## src/rtl/apb3_cmd_master_if.sv

```systemverilog
// apb3_cmd_master_if
//   Bundles the command stream, the response stream and the APB3 bus of
//   apb3_cmd_master into one interface.
//   Signals:
//     cmd_valid/cmd_ready/cmd_write/cmd_addr/cmd_wdata      command channel
//     rsp_valid/rsp_ready/rsp_rdata/rsp_err/rsp_timeout     response channel
//     PADDR/PSEL/PENABLE/PWRITE/PWDATA/PREADY/PRDATA/PSLVERROR  APB3 bus
//   Modports:
//     master : the APB3 initiator (drives cmd_ready, rsp_*, APB request side)
//     slave  : the environment (local controller plus APB3 completer)
interface apb3_cmd_master_if #(
  parameter int unsigned ADDR_WIDTH = 12,
  parameter int unsigned DATA_WIDTH = 32
) ();
  logic                  cmd_valid;
  logic                  cmd_ready;
  logic                  cmd_write;
  logic [ADDR_WIDTH-1:0] cmd_addr;
  logic [DATA_WIDTH-1:0] cmd_wdata;

  logic                  rsp_valid;
  logic                  rsp_ready;
  logic [DATA_WIDTH-1:0] rsp_rdata;
  logic                  rsp_err;
  logic                  rsp_timeout;

  logic [ADDR_WIDTH-1:0] PADDR;
  logic                  PSEL;
  logic                  PENABLE;
  logic                  PWRITE;
  logic [DATA_WIDTH-1:0] PWDATA;
  logic                  PREADY;
  logic [DATA_WIDTH-1:0] PRDATA;
  logic                  PSLVERROR;

  modport master (
    input  cmd_valid, cmd_write, cmd_addr, cmd_wdata, rsp_ready,
           PREADY, PRDATA, PSLVERROR,
    output cmd_ready, rsp_valid, rsp_rdata, rsp_err, rsp_timeout,
           PADDR, PSEL, PENABLE, PWRITE, PWDATA
  );

  modport slave (
    output cmd_valid, cmd_write, cmd_addr, cmd_wdata, rsp_ready,
           PREADY, PRDATA, PSLVERROR,
    input  cmd_ready, rsp_valid, rsp_rdata, rsp_err, rsp_timeout,
           PADDR, PSEL, PENABLE, PWRITE, PWDATA
  );
endinterface

```

## src/rtl/apb3_cmd_master.sv

```systemverilog
// apb3_cmd_master
//   APB3 initiator: each accepted valid/ready command becomes one APB3
//   read or write transfer; the result comes back on a valid/ready response
//   channel. One transfer outstanding at a time.
//   Ports:
//     clk    in   single clock
//     reset  in   asynchronous active-high reset
//     bus    master modport of apb3_cmd_master_if (command, response, APB3)
//     busy   out  high whenever the FSM is not IDLE
//   Optional feature: define APB3_MST_TIMEOUT_EN to build an ACCESS-phase
//   watchdog of TIMEOUT_CYCLES cycles; without it rsp_timeout is tied to 0.
module apb3_cmd_master #(
  parameter int unsigned ADDR_WIDTH     = 12,
  parameter int unsigned DATA_WIDTH     = 32,
  parameter int unsigned TIMEOUT_CYCLES = 256
) (
  input  logic                  clk,
  input  logic                  reset,
  apb3_cmd_master_if.master     bus,
  output logic                  busy
);

  typedef enum logic [1:0] {
    S_IDLE   = 2'd0,
    S_SETUP  = 2'd1,
    S_ACCESS = 2'd2,
    S_RESP   = 2'd3
  } state_t;

  state_t                state_q, state_d;
  logic [ADDR_WIDTH-1:0] paddr_q, paddr_d;
  logic                  pwrite_q, pwrite_d;
  logic [DATA_WIDTH-1:0] pwdata_q, pwdata_d;
  logic                  psel_q, psel_d;
  logic                  penable_q, penable_d;
  logic                  rsp_valid_q, rsp_valid_d;
  logic [DATA_WIDTH-1:0] rsp_rdata_q, rsp_rdata_d;
  logic                  rsp_err_q, rsp_err_d;

`ifdef APB3_MST_TIMEOUT_EN
  localparam int unsigned CNT_W = $clog2(TIMEOUT_CYCLES + 1);
  // Count value that, incremented once more, reaches the limit.
  localparam logic [CNT_W-1:0] CNT_LAST = CNT_W'(TIMEOUT_CYCLES - 1);

  logic [CNT_W-1:0] cnt_q, cnt_d;
  logic             rsp_timeout_q, rsp_timeout_d;
`endif

  always_ff @(posedge clk or posedge reset) begin
    if (reset) begin
      state_q     <= S_IDLE;
      paddr_q     <= '0;
      pwrite_q    <= 1'b0;
      pwdata_q    <= '0;
      psel_q      <= 1'b0;
      penable_q   <= 1'b0;
      rsp_valid_q <= 1'b0;
      rsp_rdata_q <= '0;
      rsp_err_q   <= 1'b0;
    end else begin
      state_q     <= state_d;
      paddr_q     <= paddr_d;
      pwrite_q    <= pwrite_d;
      pwdata_q    <= pwdata_d;
      psel_q      <= psel_d;
      penable_q   <= penable_d;
      rsp_valid_q <= rsp_valid_d;
      rsp_rdata_q <= rsp_rdata_d;
      rsp_err_q   <= rsp_err_d;
    end
  end

`ifdef APB3_MST_TIMEOUT_EN
  always_ff @(posedge clk or posedge reset) begin
    if (reset) begin
      cnt_q         <= '0;
      rsp_timeout_q <= 1'b0;
    end else begin
      cnt_q         <= cnt_d;
      rsp_timeout_q <= rsp_timeout_d;
    end
  end
`endif

  always_comb begin
    state_d     = state_q;
    paddr_d     = paddr_q;
    pwrite_d    = pwrite_q;
    pwdata_d    = pwdata_q;
    psel_d      = psel_q;
    penable_d   = penable_q;
    rsp_valid_d = rsp_valid_q;
    rsp_rdata_d = rsp_rdata_q;
    rsp_err_d   = rsp_err_q;
`ifdef APB3_MST_TIMEOUT_EN
    cnt_d         = cnt_q;
    rsp_timeout_d = rsp_timeout_q;
`endif

    case (state_q)
      S_IDLE: begin
        if (bus.cmd_valid) begin
          paddr_d  = bus.cmd_addr;
          pwrite_d = bus.cmd_write;
          pwdata_d = bus.cmd_wdata;
          psel_d   = 1'b1;
          state_d  = S_SETUP;
        end
      end

      S_SETUP: begin
        penable_d = 1'b1;
        state_d   = S_ACCESS;
`ifdef APB3_MST_TIMEOUT_EN
        cnt_d     = '0;
`endif
      end

      S_ACCESS: begin
        // PREADY is checked first so a completion on the limit edge wins.
        if (bus.PREADY) begin
          rsp_rdata_d = pwrite_q ? '0 : bus.PRDATA;
          rsp_err_d   = bus.PSLVERROR;
          psel_d      = 1'b0;
          penable_d   = 1'b0;
          rsp_valid_d = 1'b1;
          state_d     = S_RESP;
`ifdef APB3_MST_TIMEOUT_EN
          rsp_timeout_d = 1'b0;
`endif
        end
`ifdef APB3_MST_TIMEOUT_EN
        else begin
          cnt_d = cnt_q + 1'b1;
          if (cnt_q == CNT_LAST) begin
            rsp_rdata_d   = '0;
            rsp_err_d     = 1'b1;
            rsp_timeout_d = 1'b1;
            psel_d        = 1'b0;
            penable_d     = 1'b0;
            rsp_valid_d   = 1'b1;
            state_d       = S_RESP;
          end
        end
`endif
      end

      S_RESP: begin
        if (bus.rsp_ready) begin
          rsp_valid_d = 1'b0;
          state_d     = S_IDLE;
        end
      end

      default: state_d = S_IDLE;
    endcase
  end

  assign bus.cmd_ready = (state_q == S_IDLE);
  assign busy          = (state_q != S_IDLE);

  assign bus.PADDR     = paddr_q;
  assign bus.PWRITE    = pwrite_q;
  assign bus.PWDATA    = pwdata_q;
  assign bus.PSEL      = psel_q;
  assign bus.PENABLE   = penable_q;
  assign bus.rsp_valid = rsp_valid_q;
  assign bus.rsp_rdata = rsp_rdata_q;
  assign bus.rsp_err   = rsp_err_q;
`ifdef APB3_MST_TIMEOUT_EN
  assign bus.rsp_timeout = rsp_timeout_q;
`else
  assign bus.rsp_timeout = 1'b0;
`endif

endmodule
```

## src/flat_wrapper.sv

```systemverilog
// flat-port wrapper written by rule: the top's interface ports become plain ports
module apb3_cmd_master_flat 
#(
  parameter int unsigned ADDR_WIDTH     = 12,
  parameter int unsigned DATA_WIDTH     = 32,
  parameter int unsigned TIMEOUT_CYCLES = 256
)
  (clk, reset, busy, bus_cmd_valid, bus_cmd_write, bus_cmd_addr, bus_cmd_wdata, bus_rsp_ready, bus_PREADY, bus_PRDATA, bus_PSLVERROR, bus_cmd_ready, bus_rsp_valid, bus_rsp_rdata, bus_rsp_err, bus_rsp_timeout, bus_PADDR, bus_PSEL, bus_PENABLE, bus_PWRITE, bus_PWDATA);
  apb3_cmd_master_if #(.ADDR_WIDTH(ADDR_WIDTH), .DATA_WIDTH(DATA_WIDTH)) bus_i ();
  input  logic clk;
  input  logic reset;
  output logic busy;
  input wire logic [$bits(bus_i.cmd_valid)-1:0] bus_cmd_valid;
  input wire logic [$bits(bus_i.cmd_write)-1:0] bus_cmd_write;
  input wire logic [$bits(bus_i.cmd_addr)-1:0] bus_cmd_addr;
  input wire logic [$bits(bus_i.cmd_wdata)-1:0] bus_cmd_wdata;
  input wire logic [$bits(bus_i.rsp_ready)-1:0] bus_rsp_ready;
  input wire logic [$bits(bus_i.PREADY)-1:0] bus_PREADY;
  input wire logic [$bits(bus_i.PRDATA)-1:0] bus_PRDATA;
  input wire logic [$bits(bus_i.PSLVERROR)-1:0] bus_PSLVERROR;
  output wire logic [$bits(bus_i.cmd_ready)-1:0] bus_cmd_ready;
  output wire logic [$bits(bus_i.rsp_valid)-1:0] bus_rsp_valid;
  output wire logic [$bits(bus_i.rsp_rdata)-1:0] bus_rsp_rdata;
  output wire logic [$bits(bus_i.rsp_err)-1:0] bus_rsp_err;
  output wire logic [$bits(bus_i.rsp_timeout)-1:0] bus_rsp_timeout;
  output wire logic [$bits(bus_i.PADDR)-1:0] bus_PADDR;
  output wire logic [$bits(bus_i.PSEL)-1:0] bus_PSEL;
  output wire logic [$bits(bus_i.PENABLE)-1:0] bus_PENABLE;
  output wire logic [$bits(bus_i.PWRITE)-1:0] bus_PWRITE;
  output wire logic [$bits(bus_i.PWDATA)-1:0] bus_PWDATA;
  assign bus_i.cmd_valid = bus_cmd_valid;
  assign bus_i.cmd_write = bus_cmd_write;
  assign bus_i.cmd_addr = bus_cmd_addr;
  assign bus_i.cmd_wdata = bus_cmd_wdata;
  assign bus_i.rsp_ready = bus_rsp_ready;
  assign bus_i.PREADY = bus_PREADY;
  assign bus_i.PRDATA = bus_PRDATA;
  assign bus_i.PSLVERROR = bus_PSLVERROR;
  assign bus_cmd_ready = bus_i.cmd_ready;
  assign bus_rsp_valid = bus_i.rsp_valid;
  assign bus_rsp_rdata = bus_i.rsp_rdata;
  assign bus_rsp_err = bus_i.rsp_err;
  assign bus_rsp_timeout = bus_i.rsp_timeout;
  assign bus_PADDR = bus_i.PADDR;
  assign bus_PSEL = bus_i.PSEL;
  assign bus_PENABLE = bus_i.PENABLE;
  assign bus_PWRITE = bus_i.PWRITE;
  assign bus_PWDATA = bus_i.PWDATA;
  apb3_cmd_master #(.ADDR_WIDTH(ADDR_WIDTH), .DATA_WIDTH(DATA_WIDTH), .TIMEOUT_CYCLES(TIMEOUT_CYCLES)) u_core (.clk(clk), .reset(reset), .bus(bus_i), .busy(busy));
endmodule
```

## config.mk

```make
export PLATFORM = asap7
export DESIGN_NAME = apb3_cmd_master_flat
export DESIGN_NICKNAME = d
export VERILOG_FILES = /design/src/rtl/apb3_cmd_master_if.sv /design/src/rtl/apb3_cmd_master.sv /design/src/flat_wrapper.sv
export SDC_FILE = /design/constraint.sdc
export NUM_CORES = 1
export LEC_CHECK = 0
export BUFFER_PORTS_ARGS = -buffer_cell BUFx2_ASAP7_75t_R
export CORE_MARGIN = 1.5
export CORE_UTILIZATION = 51
export CORNER = BC
export CTS_CLUSTER_SIZE = 40
export DETAILED_ROUTE_END_ITERATION = 6
export PLACE_DENSITY = 0.88
export SYNTH_ARGS = -nofsm -noshare
export SYNTH_HDL_FRONTEND = slang
export SYNTH_SLANG_ARGS = --single-unit
export TNS_END_PERCENT = 50
```

## constraint.sdc

```tcl
# times in ps, capacitances in fF
create_clock -name clk -period 183 [get_ports clk]
set_input_delay 9.15 -clock clk [delete_from_list [all_inputs] [get_ports clk]]
set_output_delay 9.15 -clock clk [all_outputs]
set_load 1 [all_outputs]
```

## asap7_excerpts/config.mk

```make
# From asap7/config.mk (excerpt)
# The design's config.mk overrides what is set with ?=.
export DONT_USE_CELLS          = *x1p*_ASAP7* *xp*_ASAP7*
export DONT_USE_CELLS          += SDF* ICG*
export IO_PLACER_H             ?= M4
export IO_PLACER_V             ?= M5
export PLACE_DENSITY ?= 0.60
export MIN_ROUTING_LAYER       ?= M2
export MIN_CLK_ROUTING_LAYER   ?= M4
export MAX_ROUTING_LAYER       ?= M7
```

## asap7_excerpts/tech.lef

```lef
# From asap7/lef/asap7_tech_1x_201209.lef (excerpt)
LAYER M2
  TYPE ROUTING ;
  DIRECTION HORIZONTAL ;
  WIDTH 0.018 ;
  PITCH 0.045 0.036 ;
END M2
LAYER M3
  TYPE ROUTING ;
  DIRECTION VERTICAL ;
  PITCH 0.036 ;
  WIDTH 0.018 ;
END M3
LAYER M4
  TYPE ROUTING ;
  DIRECTION HORIZONTAL ;
  PITCH 0.048 ;
  WIDTH 0.024 ;
END M4
LAYER M5
  TYPE ROUTING ;
  DIRECTION VERTICAL ;
  PITCH 0.048 ;
  WIDTH 0.024 ;
END M5
LAYER M6
  TYPE ROUTING ;
  DIRECTION HORIZONTAL ;
  PITCH 0.064 ;
  WIDTH 0.032 ;
END M6
LAYER M7
  TYPE ROUTING ;
  DIRECTION VERTICAL ;
  PITCH 0.064 ;
  WIDTH 0.032 ;
  TYPE ROUTING ;
  DIRECTION VERTICAL ;
END M7
# From asap7/lef/asap7sc7p5t_28_R_1x_220121a.lef (excerpt)
SITE asap7sc7p5t
  CLASS CORE ;
  SIZE 0.054 BY 0.270 ;
END asap7sc7p5t
```

## asap7_excerpts/setRC.tcl

```tcl
# From asap7/setRC.tcl (excerpt)
# Resistance in kohm and capacitance in fF, per um of wire. Final timing uses extracted values instead.
set_layer_rc -layer M2 -resistance 4.62311E-02 -capacitance 1.84542E-01
set_layer_rc -layer M3 -resistance 3.63251E-02 -capacitance 1.53955E-01
set_layer_rc -layer M4 -resistance 2.03083E-02 -capacitance 1.89434E-01
set_layer_rc -layer M5 -resistance 1.93005E-02 -capacitance 1.71593E-01
set_layer_rc -layer M6 -resistance 1.18619E-02 -capacitance 1.76146E-01
set_layer_rc -layer M7 -resistance 1.25311E-02 -capacitance 1.47030E-01
set_wire_rc -signal -resistance 3.23151E-02 -capacitance 1.73323E-01
set_wire_rc -clock -resistance 5.13971E-02 -capacitance 1.44549E-01
```

## asap7_excerpts/cells.lib

```liberty
/* Excerpt of the cell library that the flow read, with its values unchanged. Cells: for some kinds
   of gate, the type with the most instances after synthesis of the first run. It also covers part
   of the worst setup path after layout of the first run. Delay tables are given for some arcs of
   that path, cut to the rows and columns near its slews and loads. Of an arc's conditions, only
   those that set its delay on the path are kept. All files have the units and conditions of the
   first. Everything else is left out. */
/* asap7/lib/NLDM/asap7sc7p5t_INVBUF_RVT_FF_nldm_220122.lib.gz */
library (asap7sc7p5t_INVBUF_RVT_FF_nldm_211120) {
  delay_model : table_lookup;
  capacitive_load_unit (1,ff);
  leakage_power_unit : "1pW";
  time_unit : "1ps";
  voltage_unit : "1V";
  nom_temperature : 0;
  nom_voltage : 0.77;
  operating_conditions (PVT_0P77V_0C) {
    process : 1;
    temperature : 0;
    voltage : 0.77;
  }
  lu_table_template (delay_template_7x7_x1) {
    variable_1 : input_net_transition;
    variable_2 : total_output_net_capacitance;
  }
  cell (BUFx10_ASAP7_75t_R) {
    area : 0.20412;
    pin (Y) {
      direction : output;
      function : "A";
      timing () {
        related_pin : "A";
        timing_sense : positive_unate;
        timing_type : combinational;
        cell_fall (delay_template_7x7_x1) {
          index_1 ("10, 20");
          index_2 ("23.04, 46.08, 92.16");
          values ( \
            "23.202, 29.4263, 41.002", \
            "26.5795, 32.8028, 44.3868" \
          );
        }
      }
    }
    pin (A) {
      direction : input;
      capacitance : 1.3354;
      rise_capacitance : 1.33381;
      fall_capacitance : 1.3354;
    }
  }
  cell (BUFx2_ASAP7_75t_R) {
    area : 0.0729;
    pin (Y) {
      direction : output;
      function : "A";
      timing () {
        related_pin : "A";
        timing_sense : positive_unate;
        timing_type : combinational;
        cell_rise (delay_template_7x7_x1) {
          index_1 ("5, 10");
          index_2 ("1.44, 2.88");
          values ( \
            "12.833, 15.1458", \
            "14.375, 16.6819" \
          );
        }
      }
    }
    pin (A) {
      direction : input;
      capacitance : 0.577042;
      rise_capacitance : 0.577042;
      fall_capacitance : 0.576706;
    }
  }
  cell (INVx1_ASAP7_75t_R) {
    area : 0.04374;
    leakage_power () {
      value : 32.6162;
    }
    pin (Y) {
      direction : output;
      function : "!A";
    }
    pin (A) {
      direction : input;
      capacitance : 0.683716;
      rise_capacitance : 0.683678;
      fall_capacitance : 0.683716;
    }
  }
}
/* asap7/lib/NLDM/asap7sc7p5t_OA_RVT_FF_nldm_211120.lib.gz */
library (asap7sc7p5t_OA_RVT_FF_nldm_211120) {
  lu_table_template (delay_template_7x7_x1) {
    variable_1 : input_net_transition;
    variable_2 : total_output_net_capacitance;
  }
  cell (OA21x2_ASAP7_75t_R) {
    area : 0.10206;
    leakage_power () {
      value : 118.393;
    }
    pin (Y) {
      direction : output;
      function : "(A1 * B) + (A2 * B)";
      timing () {
        related_pin : "B";
        timing_sense : positive_unate;
        timing_type : combinational;
        when : "(A1 * !A2)";
        cell_rise (delay_template_7x7_x1) {
          index_1 ("10, 20, 40");
          index_2 ("1.44, 2.88, 5.76");
          values ( \
            "17.1387, 19.688, 24.067", \
            "18.9316, 21.4773, 25.8598", \
            "21.713, 24.3251, 28.7729" \
          );
        }
      }
    }
    pin (A1) {
      direction : input;
      capacitance : 0.618357;
      rise_capacitance : 0.61012;
      fall_capacitance : 0.618357;
    }
    pin (A2) {
      direction : input;
      capacitance : 0.64849;
      rise_capacitance : 0.64849;
      fall_capacitance : 0.648421;
    }
    pin (B) {
      direction : input;
      capacitance : 0.636321;
      rise_capacitance : 0.636321;
      fall_capacitance : 0.629252;
    }
  }
}
/* asap7/lib/NLDM/asap7sc7p5t_SIMPLE_RVT_FF_nldm_211120.lib.gz */
library (asap7sc7p5t_SIMPLE_RVT_FF_nldm_250407) {
  lu_table_template (delay_template_7x7) {
    variable_1 : input_net_transition;
    variable_2 : total_output_net_capacitance;
  }
  cell (NAND3x2_ASAP7_75t_R) {
    area : 0.2916;
    pin (Y) {
      direction : output;
      function : "(!A) + (!B) + (!C)";
      timing () {
        related_pin : "A";
        timing_sense : negative_unate;
        timing_type : combinational;
        cell_fall (delay_template_7x7) {
          index_1 ("10, 20");
          index_2 ("2.88, 5.76, 11.52");
          values ( \
            "8.531, 11.4943, 17.2923", \
            "10.3867, 14.1111, 20.2056" \
          );
        }
      }
    }
    pin (A) {
      direction : input;
      capacitance : 2.8911;
      rise_capacitance : 2.88096;
      fall_capacitance : 2.8911;
    }
    pin (B) {
      direction : input;
      capacitance : 2.82094;
      rise_capacitance : 2.82094;
      fall_capacitance : 2.73117;
    }
    pin (C) {
      direction : input;
      capacitance : 2.6173;
      rise_capacitance : 2.6173;
      fall_capacitance : 2.52003;
    }
  }
}
/* asap7/lib/NLDM/asap7sc7p5t_SEQ_RVT_FF_nldm_220123.lib */
library (asap7sc7p5t_SEQ_RVT_FF_nldm_220123) {
  lu_table_template (delay_template_7x7) {
    variable_1 : input_net_transition;
    variable_2 : total_output_net_capacitance;
  }
  cell (DFFASRHQNx1_ASAP7_75t_R) {
    area : 0.37908;
    leakage_power () {
      value : 190.671;
    }
    pin (QN) {
      direction : output;
      function : "IQN";
      timing () {
        related_pin : "CLK";
        timing_sense : non_unate;
        timing_type : rising_edge;
        cell_rise (delay_template_7x7) {
          index_1 ("10, 20, 40");
          index_2 ("0.72, 1.44, 2.88, 5.76");
          values ( \
            "38.459, 42.001, 47.8334, 57.5094", \
            "41.1668, 44.7092, 50.5411, 60.2201", \
            "45.1073, 48.6359, 54.4694, 64.1477" \
          );
        }
      }
    }
    pin (CLK) {
      direction : input;
      capacitance : 0.503152;
      rise_capacitance : 0.503152;
      fall_capacitance : 0.502958;
    }
    pin (D) {
      direction : input;
      capacitance : 0.623429;
      rise_capacitance : 0.623429;
      fall_capacitance : 0.620511;
    }
    pin (RESETN) {
      direction : input;
      capacitance : 0.802909;
      rise_capacitance : 0.802909;
      fall_capacitance : 0.800303;
    }
    pin (SETN) {
      direction : input;
      capacitance : 1.16446;
      rise_capacitance : 1.16211;
      fall_capacitance : 1.16446;
    }
    ff (IQN,IQNN) {
      clear : "!SETN";
      clocked_on : "CLK";
      next_state : "!D";
      preset : "!RESETN";
    }
  }
}
```

After elaboration in Yosys (flattened, before gate mapping)
Index checks and enable logic that the tools add are counted.

storage, ports and cells
  logic and storage cells = 38
  bits in latches = 0
  RAM bits = 0
  input bits = 83
  memory bits (read-only) = 0
  memories = 0
  output and inout port bits = 84
  register bits = 83

operators by class
  add/subtract/negate cells = 0
  divide/modulo/power cells = 0
  muxes and demuxes = 12
  eq/ne operators = 6
  shifts and indexed selects = 0
  reductions and logical operators = 11
  order comparisons = 0
  $mul = 0
  bitwise logic cells = 0

operators by type and width
  cell                                                  number
  two-way mux 32 bit                                    1
  AND reduction 3 bit                                   3
  case mux 2 bit (4 select lines)                       1
  nonzero test 2 bit                                    4
  two-way mux 2 bit                                     3
  != test 2 bit (second input constant)                 3
  case mux 1 bit (2 select lines)                       3
  AND reduction 2 bit                                   3
  equality test 2 bit (second input constant)           2
  two-way mux 1 bit                                     4
  equality test 2 x 1 -> 1 bit (second input constant)  1
  logical NOT 2 bit                                     1

Depth between registers and ports, before layout
Gate-level depths: netlist of the first run.

  depth after elaboration = 3
  depth in mapped cells = 5
  depth with buffers taken out = 3

Least setup slack after synthesis of the first run
No wires, ideal clock.

  path kind = register -> register
  start = reg u_core.state_q[1]
  end = reg u_core.state_q[0]
  stages on the path, launching flop included = 5
  slack = 35.1 ps
  required time = 168.3 ps
  setup time = 14.7 ps
  clock period less this slack = 147.9 ps
  path buffers = 1
  arrival time = 133.3 ps
  path through = DFFASRHQNx1 > BUFx2 > INVx1 > OR2x2 > OA21x2

between the ends
  longest elaborated chain between the ends = 3
  elaborated cells between the ends (all ways) = 9
  those cells by class = 6 x eq/ne; 1 x mux; 2 x reduce/logical

RTL lines
  element                                                   RTL line                text
  start, declared                                           apb3_cmd_master.sv:30   state_t state_q, state_d;
  start signal, assigned                                    apb3_cmd_master.sv:61   state_q <= state_d;
  equality test 2 bit or logical NOT 2 bit (tied branches)  apb3_cmd_master.sv:100  case (state_q)
  != test 2 bit (no source line)                            -
  AND reduction 3 bit (no source line)                      -

Parallel ways exist; a longest one is shown, timed or not.
A chain may end at the register's enable or synchronous reset.

Worst setup path after layout of the first run
  start = reg u_core.state_q[1]
  end = reg u_core.paddr_q[3], in the netlist u_core.bus.PADDR[3]

between the ends
  longest elaborated chain between the ends = 2

RTL lines
  element                               RTL line                text
  logical NOT 2 bit                     apb3_cmd_master.sv:100
  AND reduction 2 bit (no source line)  -
  end signal, assigned                  apb3_cmd_master.sv:62   paddr_q <= paddr_d;
  end, declared                         apb3_cmd_master.sv:31   logic [ADDR_WIDTH-1:0] paddr_q, paddr_d;

Every way passes these cells.

The excerpt's cells in the synthesized netlist of the first run
instances and area
  cell                           number  total area (µm²)
  INVx1                          84      3.674
  DFFASRHQNx1                    83      31.464
  OA21x2                         83      8.471
  BUFx2                          19      1.385
  NAND3x2                        1       0.292
  types not in the excerpt (14)  128     11.343
  all cells                      398     56.629

Worst setup path after layout of the first run, arc by arc
Extracted parasitics: loads include the wires, and delays are computed at the effective capacitance, not at the whole load.

start of the path
  path kind = register -> register
  launch clock arrival = 46.7 ps

arc by arc
  cell         pins       edges         input wire delay (ps)  slew at the input (ps)  fanout  load (fF)  arc delay (ps)  output arrival (ps)
  DFFASRHQNx1  CLK to QN  rise to rise  0.0                    27.2                    2       2.28       49.4            96.1
  BUFx3        A to Y     rise to rise  0.2                    24.0                    2       3.68       19.0            115.3
  NAND3x2      A to Y     rise to fall  0.2                    11.1                    3       3.69       9.5             125.1
  BUFx10       A to Y     fall to fall  0.2                    17.6                    43      44.89      24.8            150.1
  NAND2x2      B to Y     fall to rise  17.3                   61.5                    1       1.44       16.1            183.5
  OA21x2       B to Y     rise to rise  0.2                    17.5                    1       1.21       18.0            201.8
  BUFx2        A to Y     rise to rise  0.1                    9.1                     1       0.70       12.9            214.8

end of the path
  arrival time = 214.8 ps
  required time = 219.9 ps
  slack = 5.1 ps

==> run metrics, run 1 <==
Pleak=0.0463 µW; DRC violations left=0; Remaining Overflow, GRT=0; I/O Buffers=165; vias in the first global route=5055; worst-case clock buffer depth=2; core area=107 µm²; hpwl dp=1.02 mm; Chip Width=13.5 µm; Worst-Margin Slew=83.8 ps; Gate power share=54.2%; kind of critical path=reg -> reg; Peak supply drop=0.0189 V; syn avg cell area=0.142 µm²; GP Congestion=0.539; first-pass GRT wire length=2.48 mm; clock power share=9.9%; RSZ-0062 raised after global routing=false; final worst slack=5.10 ps; WP data arrival=215 ps; switch share=33.6%; Multi-input gate area=19.7 µm²; Antenna Violating Nets Remaining=0; clk sink count=83; Post-Route WL=1.66 mm; row cnt=38; largest net degree at the start of global routing=51; Clk pin slew, worst setup/hold paths=27 ps; worst reg2reg path endpoint=u_core.bus.PADDR[3]; R2R cell count=6; Hold Startpoint=bus_cmd_valid; Worst slew margin=73.8%; Vias per Instance=5.72; Cell Area, Synth=56.6 µm²; end of the worst hold path=u_core.state_q[0]; Hold Path Class=in -> reg; H-tree levels=3; most frequent cells in the layout=BUFx2, INVx1, OA21x2, DFFASRHQNx1, TIEHIx1; status=completed; Max Cap Viol=0; crit-path max FO=43; Pwr Density=44300 nW/µm²; Worst R2R Start=u_core.state_q[1]; TNS Setup=0 ps; part of the cycle the worst path needs=97.2%; register bit count reported by yosys=83; synthesis-to-layout area growth=57.4%; Inserted Clock Buffers=9; TritonCTS clock tree=built; sequential cell area fraction in the yosys report=55.6%; # setup viols final=0; DR pass1 iterations=4; dpl ws=23.8 ps; nets=908; R2R setup slack=5 ps; Initial Utilization=52.7%; Cell variety after synth=19; Fin. Hold Viols=0; cell-internal power=2620 µW; DRT iter0 DRCs=104; switching power=1330 µW; sequential power share=35.9%; clock skew=3.42 ps; clock latency on the worst-skew pair=47 ps; die area=183 µm²; gr usage total=10.7%; WHS=6.61 ps; Setup crit start kind=register; Fillers=418; count of synthesis-stage warnings from yosys=1; min Tclk post-route=178 ps; root buffer cell=BUFx2; share of post-route cells with drive strength above 1=60.0%; commonest non-fill, non-tap cell in the layout=BUFx2; I/O pin count=167; WHS Path Cells=4; fmax=5620 MHz; DR vias=5178; Crit. End Element=register; WL/cell=1.83 µm; Final Slew Violations=0; Reg area=31.5 µm²; ANT cells=0; Syn Inst Count=398; Die Y=13.5 µm; Required @ worst endpoint=220 ps
## metrics by stage
step	instances	instance area, µm²	utilization [%]	total power (µW)
after floorplan	480	60.2	-	2680
after global placement	710	74.2	69.0	3200
after detailed placement	710	74.2	69.0	3220
after CTS	874	86.6	80.5	3870
after global routing	906	89.1	82.9	4090
final	906	89.1	82.9	3950
## synthesized netlist by cell type
master       instances  area, µm²
AND2x2              33       2.89
AO21x1               2      0.175
AOI21x1              1      0.117
BUFx2               19       1.39
BUFx3                4      0.350
BUFx6f               1      0.146
DFFASRHQNx1         83       31.5
INVx1               84       3.67
NAND2x1             47       4.11
NAND2x2              1      0.146
NAND3x2              1      0.292
NOR2x1               1     0.0875
NOR2x2               1      0.146
OA21x2              83       8.47
OAI21x1              1      0.117
OR2x2                1     0.0875
OR3x1               33       2.89
TIEHIx1              1     0.0437
TIELOx1              1     0.0437
## routing by layer
| metal | vias up | track usage (%) | routed length, µm | part of all wire [%] |
|---|---|---|---|---|
| M2 | 2629 | 19.9 | 450 | 27 |
| M5 | 0 | 6.13 | 141 | 8.5 |
| M7 | - | 0 | 0 | 0 |
| M4 | 131 | 3.08 | 190 | 11 |
| M6 | 0 | 0 | 0 | 0 |
| M3 | 441 | 23.3 | 879 | 53 |
| M1 | 1977 | - | - | - |
## power by group through the flow
stage | combinational, µW | clock, µW | sequential (µW)
final | 2140 | 390 | 1420
after global routing | 2240 | 410 | 1440
after CTS | 2070 | 386 | 1410
after detailed placement | 1790 | 0 | 1440
after global placement | 1770 | 0 | 1430
after floorplan | 1270 | 0 | 1410
## state kept, by name, indices dropped and copies added, names as in the netlist
name                  cells
u_core.bus.PWDATA        32
u_core.bus.rsp_rdata     32
u_core.bus.PADDR         12
u_core.state_q            2
u_core.bus.PENABLE        1
u_core.bus.PSEL           1
u_core.bus.PWRITE         1
u_core.bus.rsp_err        1
u_core.bus.rsp_valid      1
## cell families after synthesis
kind of cell,Yosys count,synth area share (%)
and+or+nand+nor,118,18.8
buffers and inverters,108,9.81
AOI/OAI and AO/OA,87,15.7
DFF,83,55.6
other,2,0.154
## final cells by class
cell class              count  area share (%)
repair buffers            358            30.2
clock buffers              15            1.57
inverters                  84            4.14
well taps                  76            2.49
tie cells                  84            4.12
clock inverters             1          0.0818
multi-input cells         205            22.1
flip-flops and latches     83            35.3
## repair_timing
action,CTS,global route
endpoints found under the setup margin,2,4
gates resized for setup,1,4
pin swaps,0,0
hold endpoints to repair,145,33
setup buffers,1,1
hold buffers,146,31
cloned,1,0
## worst max-delay path, stage by stage, from the launching register on
cell and delay, ps:
DFFASRHQNx1 49, BUFx3 19, NAND3x2 10, BUFx10 25, NAND2x2 16, OA21x2 18
BUFx2 13
## how the worst max path moves through the flow
stage                            startpoint                  endpoint  slack [ps]  cells after the start
after global routing      u_core.state_q[0]             bus_cmd_ready           2                      4
after global placement    u_core.state_q[1]   u_core.bus.rsp_rdata[6]          25                      4
after floorplan                       reset       u_core.bus.PADDR[0]          23                      1
final                     u_core.state_q[1]       u_core.bus.PADDR[3]           5                      6
after detailed placement  u_core.state_q[1]  u_core.bus.rsp_rdata[15]          24                      4
after CTS                 u_core.state_q[0]             bus_cmd_ready           3                      4
Note: power is estimated with default switching activity, not from simulation.
==> run 2, diff against run 1 <==
--- a/config.mk
+++ b/config.mk
@@ -7,11 +7,11 @@
 export LEC_CHECK = 0
 export BUFFER_PORTS_ARGS = -buffer_cell BUFx2_ASAP7_75t_R
 export CORE_MARGIN = 1.5
-export CORE_UTILIZATION = 51
+export CORE_UTILIZATION = 50
 export CORNER = BC
 export CTS_CLUSTER_SIZE = 40
 export DETAILED_ROUTE_END_ITERATION = 6
-export PLACE_DENSITY = 0.88
+export PLACE_DENSITY = 0.87
 export SYNTH_ARGS = -nofsm -noshare
 export SYNTH_HDL_FRONTEND = slang
 export SYNTH_SLANG_ARGS = --single-unit
==> run 2 against run 1 <==
  * Cell area is 0.39% lower
  * Flip-flop and latch count unchanged
  * Global-route usage up 0.40 points
  * Critical path depth unchanged
  * Highest routed layer unchanged
  * Total power is 0.41% lower
  * Critical endpoint unchanged
  * Sequential power hardly changed
  * Clock power increased by 5.4%
  * Largest power group unchanged
  * Wire length is 5.4% higher
  * Final cell count stayed put
  * Clock-buffer cell count down 1
==> run metrics, run 2 (synthesis results as in run 1) <==
status=completed (unchanged); Die Y=13.6 µm (was 13.5 µm); GP Congestion=0.542 (was 0.539); crit-path max FO=42 (was 43); Critical-path top delay cell=DFFASRHQNx1 (unchanged); die area=186 µm² (was 183 µm²); Antenna Violating Nets Remaining=0 (unchanged); DRT iter0 DRCs=172 (was 104); Pleak=0.0458 µW (was 0.0463 µW); Fin. Hold Viols=0 (unchanged); H-tree levels=3 (unchanged); R2R setup slack=7 ps (was 5 ps); worst path bufs/invs=3 (unchanged); min Tclk post-route=176 ps (was 178 ps); Peak supply drop=0.0187 V (was 0.0189 V); vias in the first global route=5239 (was 5055); Worst slew margin=71.5% (was 73.8%); share of post-route cells with drive strength above 1=59.6% (was 60.0%); Initial Utilization=52.1% (was 52.7%); fmax=5680 MHz (was 5620 MHz); I/O Buffers=165 (unchanged); DRC violations left=0 (unchanged); WL/cell=1.93 µm (was 1.83 µm); M4 wire length=187 µm (was 190 µm); R2R cell count=6 (unchanged); kind of critical path=reg -> reg (unchanged); first-pass GRT wire length=2.59 mm (was 2.48 mm); wire length on M3=912 µm (was 879 µm); clk sink count=83 (unchanged); worst-case clock buffer depth=2 (unchanged); Post-Place Cell Area=73.9 µm² (was 74.2 µm²); switching power=1340 µW (was 1330 µW); Required @ worst endpoint=219 ps (was 220 ps); Final Slew Violations=0 (unchanged); I/O pin count=167 (unchanged); Vias per Instance=5.97 (was 5.72); synthesis-to-layout area growth=56.8% (was 57.4%); part of the cycle the worst path needs=96.2% (was 97.2%); Max Cap Viol=0 (unchanged); switch share=34.1% (was 33.6%); TritonCTS clock tree=built (unchanged); Worst path depth=6 (unchanged); fin util=81.8% (was 82.9%); Crit. End Element=register (unchanged); Pwr Density=44300 nW/µm² (about the same); DR vias=5411 (was 5178); clock skew=4.93 ps (was 3.42 ps); Post-CTS Resized=0 (was 1); clock power share=10.5% (was 9.9%); Setup crit start kind=register (unchanged); Hold Path Class=in -> reg (unchanged); most frequent cells in the layout=BUFx2, INVx1, OA21x2, DFFASRHQNx1, TIEHIx1 (unchanged); row cnt=38 (unchanged); hpwl dp=1.02 mm (about the same); cell-internal power=2590 µW (was 2620 µW); Worst-Margin Slew=91.3 ps (was 83.8 ps); WL M2=506 µm (was 450 µm); design area=88.8 µm² (was 89.1 µm²); ANT cells=0 (unchanged); sequential power share=35.9% (about the same); Critical Path Max Stage Delay=48 ps (was 49 ps); clock latency on the worst-skew pair=48 ps (was 47 ps); worst reg2reg path endpoint=u_core.bus.PADDR[3] (unchanged); CP Launch Point=u_core.state_q[0] (was u_core.state_q[1]); core area=109 µm² (was 107 µm²); Chip Width=13.6 µm (was 13.5 µm); RSZ-0062 raised after global routing=false (unchanged); Remaining Overflow, GRT=0 (unchanged); WP data arrival=212 ps (was 215 ps); Fillers=408 (was 418); Critical Path Sink=u_core.bus.PADDR[3] (unchanged); Post-Route WL=1.75 mm (was 1.66 mm); Worst R2R Start=u_core.state_q[0] (was u_core.state_q[1]); nets=908 (unchanged); commonest non-fill, non-tap cell in the layout=BUFx2 (unchanged); # setup viols final=0 (unchanged); gr usage total=11.1% (was 10.7%); CP Cell Sequence=BUFx3 -> NAND3x2 -> BUFx6f -> NAND2x1 -> OA21x2 -> BUFx2 (was BUFx3 -> NAND3x2 -> BUFx10 -> NAND2x2 -> OA21x2 -> BUFx2); CP top delay family=buffers and inverters (unchanged); Inserted Clock Buffers=9 (unchanged); Clk pin slew, worst setup/hold paths=31 ps (was 27 ps); TNS Setup=0 ps (unchanged); DR pass1 iterations=4 (unchanged); Gate power share=53.6% (was 54.2%); root buffer cell=BUFx2 (unchanged); largest net degree at the start of global routing=50 (was 51)
run 2: cell types whose count changed in the layout (fill, tap and decap cells not counted), sizes merged:
cell and change:
INV +1, BUF -1
run 2: power groups by stage:
stage / combinational [µW] / clock [µW] / sequential, µW
detailed placement: 1780 / 0 / 1440
floorplan: 1270 / 0 / 1410
global route: 2210 / 432 / 1430
global placement: 1750 / 0 / 1440
CTS: 2020 / 408 / 1410
finish: 2110 / 411 / 1410
run 2: worst reg2reg max path, delay by kind of cell, from the launching register on:
kind,cells,stage delay (ps)
and+or+nand+nor,2,43
AOI/OAI and AO/OA,1,17
buffers and inverters,3,56
DFF,1,48
run 2: cell type report:
type	instances	area [µm²]	share of cell area, %
Tap cell	76	2.22	2.50
Clock inverter	2	0.204	0.230
Inverter	84	3.69	4.15
Multi-Input combinational cell	205	19.5	22.0
Clock buffer	14	1.34	1.51
Timing Repair Buffer	358	26.7	30.0
Sequential cell	83	31.5	35.4
Tie cell	84	3.67	4.14
run 2: per-stage QoR:
| step | hold WS [ps] | power (µW) | setup WS (ps) | cells |
|---|---|---|---|---|
| 3_5_place_dp | 25.7 | 3220 | 19.1 | 709 |
| 6_report | 5.42 | 3940 | 6.98 | 906 |
| 3_3_place_gp | 25.5 | 3190 | 22.4 | 709 |
| 5_1_grt | 1.50 | 4070 | 5.43 | 906 |
| 4_1_cts | -6.00 | 3840 | 1.50 | 872 |
| 2_1_floorplan | 14.0 | 2680 | 23.4 | 480 |
run 2: layer usage:
metal  vias to the layer above  share of wire [%]  GRT usage (%)
M7                           -                  0              0
M6                           0                  0              0
M5                           0                8.2           5.96
M4                         129                 11           3.05
M3                         463                 52           24.2
M2                        2842                 29           20.9
M1                        1977                  -              -
run 2: worst min path at each step:
stage | from | to | slack [ps] | cells after the start
floorplan | bus_cmd_addr[0] | u_core.bus.PADDR[0] | 14 | 1
global placement | bus_cmd_wdata[15] | u_core.bus.PWDATA[15] | 25 | 2
detailed placement | bus_cmd_wdata[15] | u_core.bus.PWDATA[15] | 26 | 2
CTS | bus_cmd_wdata[26] | u_core.bus.PWDATA[26] | -6 | 4
global route | bus_rsp_ready | u_core.state_q[1] | 1 | 5
finish | bus_rsp_ready | u_core.state_q[1] | 5 | 5
run 2: what timing repair did:
item	in CTS	in global routing
setup buffers	1	3
endpoints found under the hold margin	162	31
setup endpoints to repair	1	25
hold buffers	146	31
==> run 3, diff against run 2 <==
--- a/config.mk
+++ b/config.mk
@@ -11,6 +11,7 @@
 export CORNER = BC
 export CTS_CLUSTER_SIZE = 40
 export DETAILED_ROUTE_END_ITERATION = 6
+export HOLD_SLACK_MARGIN = 8.0
 export PLACE_DENSITY = 0.87
 export SYNTH_ARGS = -nofsm -noshare
 export SYNTH_HDL_FRONTEND = slang
==> run 3 against run 2 <==
  * Largest cell class unchanged
  * Global-route usage rose by 0.069 points
  * Critical endpoint is now u_core.bus.PWDATA[21]
  * First-iteration DRC count is 17% lower
  * Register-to-register slack worse by 7 ps
  * Clock power rose by 2%
  * Utilization increased by 3.6 points
==> run metrics, run 3 (synthesis results as in run 1) <==
root buffer cell=BUFx2 (unchanged); Initial Utilization=52.1% (unchanged); row cnt=38 (unchanged); Pleak=0.0481 µW (was 0.0458 µW); DRC violations left=0 (unchanged); I/O Buffers=165 (unchanged); design area=92.7 µm² (was 88.8 µm²); Worst-Margin Slew=93.5 ps (was 91.3 ps); Final Slew Violations=0 (unchanged); Post-Route WL=1.98 mm (was 1.75 mm); die area=186 µm² (unchanged); Crit. End Element=register (unchanged); CP Cell Sequence=BUFx3 -> NAND3x2 -> BUFx6f -> NAND2x1 -> OA21x2 -> BUFx2 (unchanged); Inserted Clock Buffers=9 (unchanged); Max Cap Viol=0 (unchanged); Hold Path Class=in -> reg (unchanged); Critical Path Max Stage Delay=50 ps (was 48 ps); GP Congestion=0.542 (unchanged); Critical-path top delay cell=DFFASRHQNx1 (unchanged); Pwr Density=43400 nW/µm² (was 44300 nW/µm²); gr usage total=11.2% (was 11.1%); min Tclk post-route=183 ps (was 176 ps); TNS Setup=0 ps (unchanged); clk sink count=83 (unchanged); Required @ worst endpoint=220 ps (was 219 ps); clock latency on the worst-skew pair=50 ps (was 48 ps); fmax=5480 MHz (was 5680 MHz); kind of critical path=reg -> reg (unchanged); core area=109 µm² (unchanged); vias in the first global route=5319 (was 5239); Clk pin slew, worst setup/hold paths=34 ps (was 31 ps); crit-path max FO=42 (unchanged); fin cells=961 (was 906); largest net degree at the start of global routing=50 (unchanged); # setup viols final=0 (unchanged); most frequent cells in the layout=BUFx2, INVx1, OA21x2, DFFASRHQNx1, TIEHIx1 (unchanged); Remaining Overflow, GRT=0 (unchanged); first-pass GRT wire length=2.61 mm (was 2.59 mm); worst-case clock buffer depth=2 (unchanged); hpwl dp=1.02 mm (unchanged); nets=963 (was 908); DR vias=5821 (was 5411); H-tree levels=3 (unchanged); status=completed (unchanged); Die Y=13.6 µm (unchanged); TritonCTS clock tree=built (unchanged); clock skew=6.73 ps (was 4.93 ps); Inst Count DP=709 (unchanged); Fillers=384 (was 408); Post-Place Cell Area=73.9 µm² (unchanged); WP data arrival=220 ps (was 212 ps); share of post-route cells with drive strength above 1=62.1% (was 59.6%); DRT iter0 DRCs=142 (was 172); I/O pin count=167 (unchanged); Vias per Instance=6.06 (was 5.97); ANT cells=0 (unchanged); Fin. Hold Viols=0 (unchanged); Setup crit start kind=register (unchanged); commonest non-fill, non-tap cell in the layout=BUFx2 (unchanged); WL/cell=2.06 µm (was 1.93 µm); Post-CTS Resized=0 (unchanged); RSZ-0062 raised after global routing=false (unchanged); part of the cycle the worst path needs=99.8% (was 96.2%); Chip Width=13.6 µm (unchanged); synthesis-to-layout area growth=63.8% (was 56.8%); DR pass1 iterations=4 (unchanged); Peak supply drop=0.0207 V (was 0.0187 V); Antenna Violating Nets Remaining=0 (unchanged); Worst slew margin=70.8% (was 71.5%)
## run 3: report_power, final
group	internal (µW)	switching, µW	leakage, µW
Sequential	1210	207	0.0101
Combinational	1240	942	0.0369
Clock	170	249	0.00114
Total	2620	1400	0.0481
## run 3: worst max-delay path, delay by kind of cell (launching register included)
kind | cells | cell delay, ps
AO/OA/AOI/OAI | 1 | 18
buffers and inverters | 3 | 55
flip-flops | 1 | 50
AND/OR/NAND/NOR | 2 | 30
## run 3: path summary, 6_finish.rpt
kind,startpoint,to,slack [ps],cells after the start
max,u_core.state_q[0],u_core.bus.PWDATA[21],0.4,6
min,bus_PRDATA[25],u_core.bus.rsp_rdata[25],12,5
max reg2reg,u_core.state_q[0],u_core.bus.PWDATA[21],0.4,6
min reg2reg,u_core.bus.rsp_rdata[25],u_core.bus.rsp_rdata[25],50,2
max in group asynchronous,reset,u_core.bus.rsp_valid,123,7
min in group asynchronous,reset,u_core.bus.rsp_rdata[17],18,6
## run 3: final cells by class
cell class,count,area (µm²),area share (%)
Clock buffer,14,1.34,1.45
Multi-Input combinational cell,205,19.5,21.1
Sequential cell,83,31.5,33.9
Clock inverter,2,0.204,0.220
Tap cell,76,2.22,2.39
Tie cell,84,3.67,3.96
Inverter,84,3.69,3.98
Timing Repair Buffer,413,30.6,33.0
## run 3: through the flow
stage               utilization [%]  setup slack, ps  total power [µW]  hold slack, ps
CTS                            79.4             1.50              3860           -6.00
global route                   85.4             3.83              4140            8.62
finish                         85.4            0.421              4020            11.8
global placement               68.1             22.4              3190            25.5
floorplan                         -             23.4              2680            14.0
detailed placement             68.1             19.1              3220            25.7
## run 3: per-layer routing
| layer | GRT usage, % | wire length [µm] | share of wire (%) | up-vias |
|---|---|---|---|---|
| M1 | - | - | - | 2087 |
| M2 | 20.4 | 508 | 26 | 3000 |
| M3 | 25.1 | 1060 | 54 | 585 |
| M4 | 2.86 | 216 | 11 | 149 |
| M5 | 5.96 | 188 | 9.5 | 0 |
| M6 | 0 | 0 | 0 | 0 |
| M7 | 0 | 0 | 0 | - |
## run 3: repair_timing
item	CTS	global route
cloned	0	0
setup endpoints to repair	1	25
setup buffers	1	3
hold endpoints to repair	166	77
pin swaps	0	0
hold buffers	146	86
